==> src/rtl/eros_pkg.sv <==
// Shared types and widths for the TMR recovery controller.
package eros_pkg;

    localparam int CNT_W   = 8;
    localparam int STATE_W = 3;
    localparam int TMR_W   = 16;

    localparam logic [CNT_W-1:0] CNT_MAX = '1;

    typedef enum logic [STATE_W-1:0] {
        ST_DISABLED = 3'd0,
        ST_VOTING   = 3'd1,
        ST_HALT     = 3'd2,
        ST_SYNC     = 3'd3,
        ST_RESUME   = 3'd4,
        ST_FAULT    = 3'd5
    } state_e;

endpackage

==> src/rtl/tmr_recovery_ctrl.sv <==
// TMR recovery sequencer: on a voter mismatch, halt all harts, resync context, resume; too many retries -> FAULT.
// Optional HALT/SYNC watchdog is compiled in with TMR_RECOVERY_TIMEOUT_EN.
module tmr_recovery_ctrl
    import eros_pkg::*;
#(
    parameter int NHARTS         = 3,
    parameter int MAX_RETRY      = 3,
    parameter int TIMEOUT_CYCLES = 1024
) (
    input  logic              clk_i,
    input  logic              rst_ni,
    input  logic              tmr_mode_i,
    input  logic              error_i,
    input  logic [NHARTS-1:0] error_id_i,
    output logic              voter_enable_o,
    output logic [NHARTS-1:0] halt_req_o,
    input  logic [NHARTS-1:0] halted_i,
    output logic              sync_start_o,
    input  logic              sync_done_i,
    output logic              resume_o,
    input  logic              clear_i,
    output logic [NHARTS-1:0] faulty_id_o,
    output logic [CNT_W-1:0]  error_cnt_o,
    output logic              fault_o,
    output logic [STATE_W-1:0] state_o
);

    if (MAX_RETRY < 1 || MAX_RETRY > 255) begin : g_bad_retry
        $error("MAX_RETRY must be in 1..255");
    end
    if (TIMEOUT_CYCLES < 1 || TIMEOUT_CYCLES > 65535) begin : g_bad_timeout
        $error("TIMEOUT_CYCLES must be in 1..65535");
    end

    localparam logic [CNT_W-1:0] RETRY_LIM = CNT_W'(MAX_RETRY);

    state_e             state_q, state_d;
    logic [NHARTS-1:0]  faulty_id_q, faulty_id_d;
    logic [CNT_W-1:0]   error_cnt_q, error_cnt_d;
    logic [CNT_W-1:0]   cnt_base;
    logic               sync_start_q, sync_start_d;
    logic               in_hold;

`ifdef TMR_RECOVERY_TIMEOUT_EN
    localparam logic [TMR_W-1:0] TMO_LAST = TMR_W'(TIMEOUT_CYCLES - 1);
    logic [TMR_W-1:0] timer_q, timer_d;
    logic             timeout;
`endif

    assign in_hold = (state_q == ST_HALT) || (state_q == ST_SYNC);
    // A clear in the same cycle as an error counts that error as the first one.
    assign cnt_base = clear_i ? '0 : error_cnt_q;

    always_comb begin
        state_d      = state_q;
        faulty_id_d  = faulty_id_q;
        error_cnt_d  = error_cnt_q;
        if (clear_i) begin
            faulty_id_d = '0;
            error_cnt_d = '0;
        end
`ifdef TMR_RECOVERY_TIMEOUT_EN
        timer_d = in_hold ? timer_q + 1'b1 : timer_q;
        timeout = in_hold && (timer_q == TMO_LAST);
`endif
        case (state_q)
            ST_DISABLED: if (tmr_mode_i) state_d = ST_VOTING;
            ST_VOTING: begin
                if (error_i) begin
                    faulty_id_d = error_id_i;
`ifdef TMR_RECOVERY_TIMEOUT_EN
                    timer_d = '0;
`endif
                    if (cnt_base >= RETRY_LIM) begin
                        state_d = ST_FAULT;
                    end else begin
                        state_d     = ST_HALT;
                        error_cnt_d = (cnt_base == CNT_MAX) ? CNT_MAX : cnt_base + 1'b1;
                    end
                end else if (!tmr_mode_i) begin
                    state_d = ST_DISABLED;
                end
            end
            ST_HALT: begin
`ifdef TMR_RECOVERY_TIMEOUT_EN
                if (timeout) state_d = ST_FAULT; else
`endif
                if (&halted_i) state_d = ST_SYNC;
            end
            ST_SYNC: begin
`ifdef TMR_RECOVERY_TIMEOUT_EN
                if (timeout) state_d = ST_FAULT; else
`endif
                if (sync_done_i) state_d = ST_RESUME;
            end
            ST_RESUME:   state_d = ST_VOTING;
            ST_FAULT:    if (clear_i) state_d = ST_DISABLED;
            default:     state_d = ST_DISABLED;
        endcase
        sync_start_d = (state_d == ST_SYNC) && (state_q != ST_SYNC);
    end

    always_ff @(posedge clk_i) begin
        if (!rst_ni) begin
            state_q      <= ST_DISABLED;
            faulty_id_q  <= '0;
            error_cnt_q  <= '0;
            sync_start_q <= 1'b0;
        end else begin
            state_q      <= state_d;
            faulty_id_q  <= faulty_id_d;
            error_cnt_q  <= error_cnt_d;
            sync_start_q <= sync_start_d;
        end
    end

`ifdef TMR_RECOVERY_TIMEOUT_EN
    always_ff @(posedge clk_i) begin
        if (!rst_ni) timer_q <= '0;
        else         timer_q <= timer_d;
    end
`endif

    assign voter_enable_o = (state_q == ST_VOTING);
    assign halt_req_o     = {NHARTS{in_hold || (state_q == ST_FAULT)}};
    assign sync_start_o   = sync_start_q;
    assign resume_o       = (state_q == ST_RESUME);
    assign fault_o        = (state_q == ST_FAULT);
    assign faulty_id_o    = faulty_id_q;
    assign error_cnt_o    = error_cnt_q;
    assign state_o        = state_q;

endmodule

==> config.mk <==
export PLATFORM = ihp-sg13g2
export DESIGN_NAME = tmr_recovery_ctrl
export DESIGN_NICKNAME = d
export VERILOG_FILES = /design/src/rtl/eros_pkg.sv /design/src/rtl/tmr_recovery_ctrl.sv
export SDC_FILE = /design/constraint.sdc
export NUM_CORES = 1
export LEC_CHECK = 0
export BUFFER_PORTS_ARGS = -buffer_cell sg13g2_buf_1
export CAP_MARGIN = 20
export CORE_AREA = 18 18 81 84
export DETAILED_ROUTE_END_ITERATION = 6
export DIE_AREA = 0 0 99 102
export PLACE_DENSITY_LB_ADDON = 0.3
export REMOVE_ABC_BUFFERS = 1
export SYNTH_ARGS = -nofsm -noshare
export SYNTH_HDL_FRONTEND = slang
export SYNTH_SLANG_ARGS = --single-unit
==> constraint.sdc <==
create_clock -name clk_i -period 1.12 [get_ports clk_i]
set_input_delay 0.168 -clock clk_i [delete_from_list [all_inputs] [get_ports clk_i]]
set_output_delay 0.168 -clock clk_i [all_outputs]
set_load 0.05 [all_outputs]
======== Yosys cells after proc, flatten, opt, wreduce, memory -nomap -nowiden ========
Index checks and enable logic that the tools add are counted.
storage, ports and cells
  word-level logic and storage cells ...... 35
  bits in registers ....................... 15
  output and inout bits ................... 21
  bits of input ports ..................... 12
cells by class
  equality and inequality tests ........... 8
  magnitude comparators ................... 1
  add/subtract/negate cells ............... 1
  muxes and demuxes ....................... 16
  reductions and logical operators ........ 5
operator list
  kind                                                 number
  two-way mux 8 bit                                    5
  two-way mux 3 bit                                    10
  case mux 3 bit (6 select lines)                      1
  equality test 3 x 2 -> 1 bit, second input constant  3
  adder 8 x 1 -> 8 bit, second input constant          1
  equality test 8 bit, second input constant           1
  >= comparator 8 x 2 -> 1 bit, second input constant  1
  equality test 3 bit, second input constant           2
  equality test 3 x 1 -> 1 bit, second input constant  1
  logical NOT 3 bit                                    1
  != test 3 x 2 -> 1 bit, second input constant        1
  AND reduction 3 bit                                  1
  logical OR 1 bit                                     2
  logical AND 1 bit                                    1

======== Depth between registers and ports, before layout ========
  depth in word-level cells ............... 7
  depth in mapped cells ................... 4
  mapped depth without buffers ............ 4

======== Worst setup path after synthesis ========
OpenSTA, ideal clock, no wires.
  path kind ............................... reg2out
  from .................................... register state_q[2] (netlist: state_o[2])
  to ...................................... output port halt_req_o[1]
  path buffers ............................ 1
  cell stages (with the launch flop) ...... 4
  arrival time ............................ 1.027 ns
  required time ........................... 0.952 ns
  path slack .............................. -0.075 ns
  cells stage by stage .................... dfrbpq_1 > nand2b_1 > nand2_1 > buf_1
on the way
  longest elaborated chain between the ends .. 3
  elaborated cells between the ends (all ways) .. 5
  classes of those cells .................. eq/ne: 3; reduce/logical: 2
ends and longest elaborated chain
  what                          line                      text
  from (decl)                   tmr_recovery_ctrl.sv:37   state_e state_q, state_d;
  from (signal assigned)        tmr_recovery_ctrl.sv:110  state_q <= state_d;
  equality test 3 x 2 -> 1 bit  tmr_recovery_ctrl.sv:50   assign in_hold = (state_q == ST_HALT) || (state_q == ST_SYNC);
  logical OR 1 bit              tmr_recovery_ctrl.sv:50
  logical OR 1 bit *            tmr_recovery_ctrl.sv:125  assign halt_req_o = {NHARTS{in_hold || (state_q == ST_FAULT)}};
  to (decl)                     tmr_recovery_ctrl.sv:16   output logic [NHARTS-1:0] halt_req_o,
Mark *: on every way between the ends. The rest lies on a longest branch, timed or not.

======== Worst setup path in the final report ========
  from .................................... register state_q[0] (netlist: state_o[0])
  to ...................................... output port halt_req_o[0]
Same word-level chain as after synthesis.

==> out/metrics.cfg <==
[place]
preCtsSetupSlack_ns=0.1560
dp_cells=125
place_congestion=0.4867
io_buffers=32
detailed_place_hpwl_um=2247
postPlaceCellArea_um2=1653

[global_routing]
first_global_vias=654
metal3_usage_pct=6.392
grt_use_metal2_pct=10.63
grt_pass1_wl_um=4305
grt_max_degree=9
grt_use_total_pct=4.151
grt_busiest_layer=Metal2
metal4_usage_pct=0
antenna_found_initial=0
grt_overflow_total=0

[sta]
maxSlewHeadroom_pct=89.98
drv_slew=0
min_period_over_period_pct=92.47
worstMarginPinSlew_ns=0.2512
drv_fanout=0
layout_min_cycle_time_ns=1.036
layout_setup_ws_ns=0.08433
finalHoldViolations=0
skew_ns=0.002804
fmaxAchievable_mhz=965.6
setup_viol=0
rsz0062_at_grt=true
holdWs_ns=0.1454

[die]
die_h_um=102
fp-row-count=17
initial_core_util_pct=33.26
fp.dieArea_um2=10100
fp.dieW_um=99
ios=33
n_tap_cell=0
fp.coreArea_um2=4010

[synthesis]
avgSynthCellArea_um2=16.46
synthTopCellsByArea=dfrbpq_1, and2_1, a21oi_1
synth.most_common_cell=dfrbpq_1
ys_types=23
yosysTopAreaCellShare_pct=55.10
synth.cells.most_frequent=dfrbpq_1, and2_1, a21oi_1, inv_1
yosysTopAreaCell=dfrbpq_1
synthCells=81
synth_ff_type=dfrbpq_1
synth_seq_area_share_pct=55.10
yosysWarnings=1
synth_area_um2=1334
ys_seq_elements=15

[cells_and_area]
fin_cells=131
nets=144
post-route-util_pct=42.67
final_area_um2=1711
nFillCells=275
layout-drive-gt1-share_pct=6.870
antenna_cells=0
syn_to_final_growth_pct=28.30

[clock_tree]
cts_tree=done
clkTransAtPathRegs_ns=0.05
ctsHoldBuffers=0
cts_setup_buffers=0
root_buffer=buf_2
cts_buffer_depth=2
clkSinkCount=15
cts_buffers=5
cts_resized=1
cts_htree_levels=2
clock_latency_ns=0.18

[worst_setup_path]
path_class=reg2out
crit_arrival_ns=0.87
crit_path_end_kind=output port
crit_fanout=8
start_kind=flip-flop
cp.required_ns=0.95

[drt]
via_per_inst=4.908
dr.pass1.iters=2
drtAntennaViolNets=0
drtIter0Drc=49
wl_um=2752
wl_per_cell_um=21.01
vias=643
drc=0

[power_and_ir_drop]
ir_drop_mv=2.141
p_leak_uw=0.1450
power.density_nw_per_um2=619.4

[job]
maxCapViolCount=0

[status]
outcome=finished clean

[worst_hold_path]
hold_class=in2reg

==> critical path, stage by stage, from the launching register on <==
cell and delay [ns]:
dfrbpq_1 0.27, nand3b_1 0.13, nand2_1 0.07, buf_1 0.22
==> path summary, 6_finish.rpt <==
check	start	end	slack, ns	cells after the start
worst min register to register	error_cnt_o[5]	error_cnt_o[5]	0.29	1
worst max register to register	error_cnt_o[4]	state_o[2]	0.19	4
worst min-delay path	error_id_i[2]	faulty_id_o[2]	0.15	3
worst max-delay path	state_o[0]	halt_req_o[0]	0.08	3
==> registers in the layout, summed over array words and instances (netlist names) <==
| signal | flops |
|---|---|
| sync_start_o | 1 |
| error_cnt_o | 8 |
| state_o | 3 |
| faulty_id_o | 3 |
==> per-stage QoR <==
step                total power (µW)   TNS, ns
global route                    1106  -0.03193
finish                          1060         0
floorplan                      825.3   -0.6526
global placement               856.3         0
detailed placement             858.6         0
CTS                             1069         0
==> placed cells by master (no fill, tap or decap), types with 2 or more instances in the layout <==
| master | count |
|---|---|
| or4_1 | 2 |
| buf_1 | 31 |
| nand2_1 | 6 |
| o21ai_1 | 6 |
| nor2b_1 | 3 |
| a21oi_1 | 8 |
| inv_1 | 9 |
| a21o_1 | 2 |
| nand3_1 | 2 |
| tiehi | 15 |
| dfrbpq_1 | 15 |
| buf_2 | 6 |
| and2_1 | 9 |
| nor2_1 | 3 |
| nand3b_1 | 2 |
| nand2b_1 | 3 |
==> final cells by class <==
cell class	count	area (µm²)	area share, %
sequential	15	734.8	42.95
multi-input combinational	55	538.9	31.50
timing repair buffer	32	234.1	13.68
tie	15	108.9	6.363
clock buffer	5	45.36	2.651
inverter	8	43.55	2.545
clock inverter	1	5.443	0.3181
==> metal layers <==
layer	vias to the layer above	wire, µm	share of wire [%]
Metal1	368	-	-
Metal2	275	1497	54
Metal3	0	1254	46
Metal4	0	0	0
Metal5	-	0	0
==> power breakdown <==
group	switching, µW	internal [µW]
clock	119	90.7
sequential	9.11	736
combinational	76.6	28.9
total	204	855
==> kinds of logic after synthesis <==
| group | count (synthesis) | share of synthesized area, % |
|---|---|---|
| and+or+nand+nor | 37 | 26.67 |
| AOI/OAI and AO/OA | 18 | 13.33 |
| DFF | 15 | 55.10 |
| other | 1 | 0.5442 |
| buffers and inverters | 10 | 4.354 |
(Power assumes the default switching activity.)
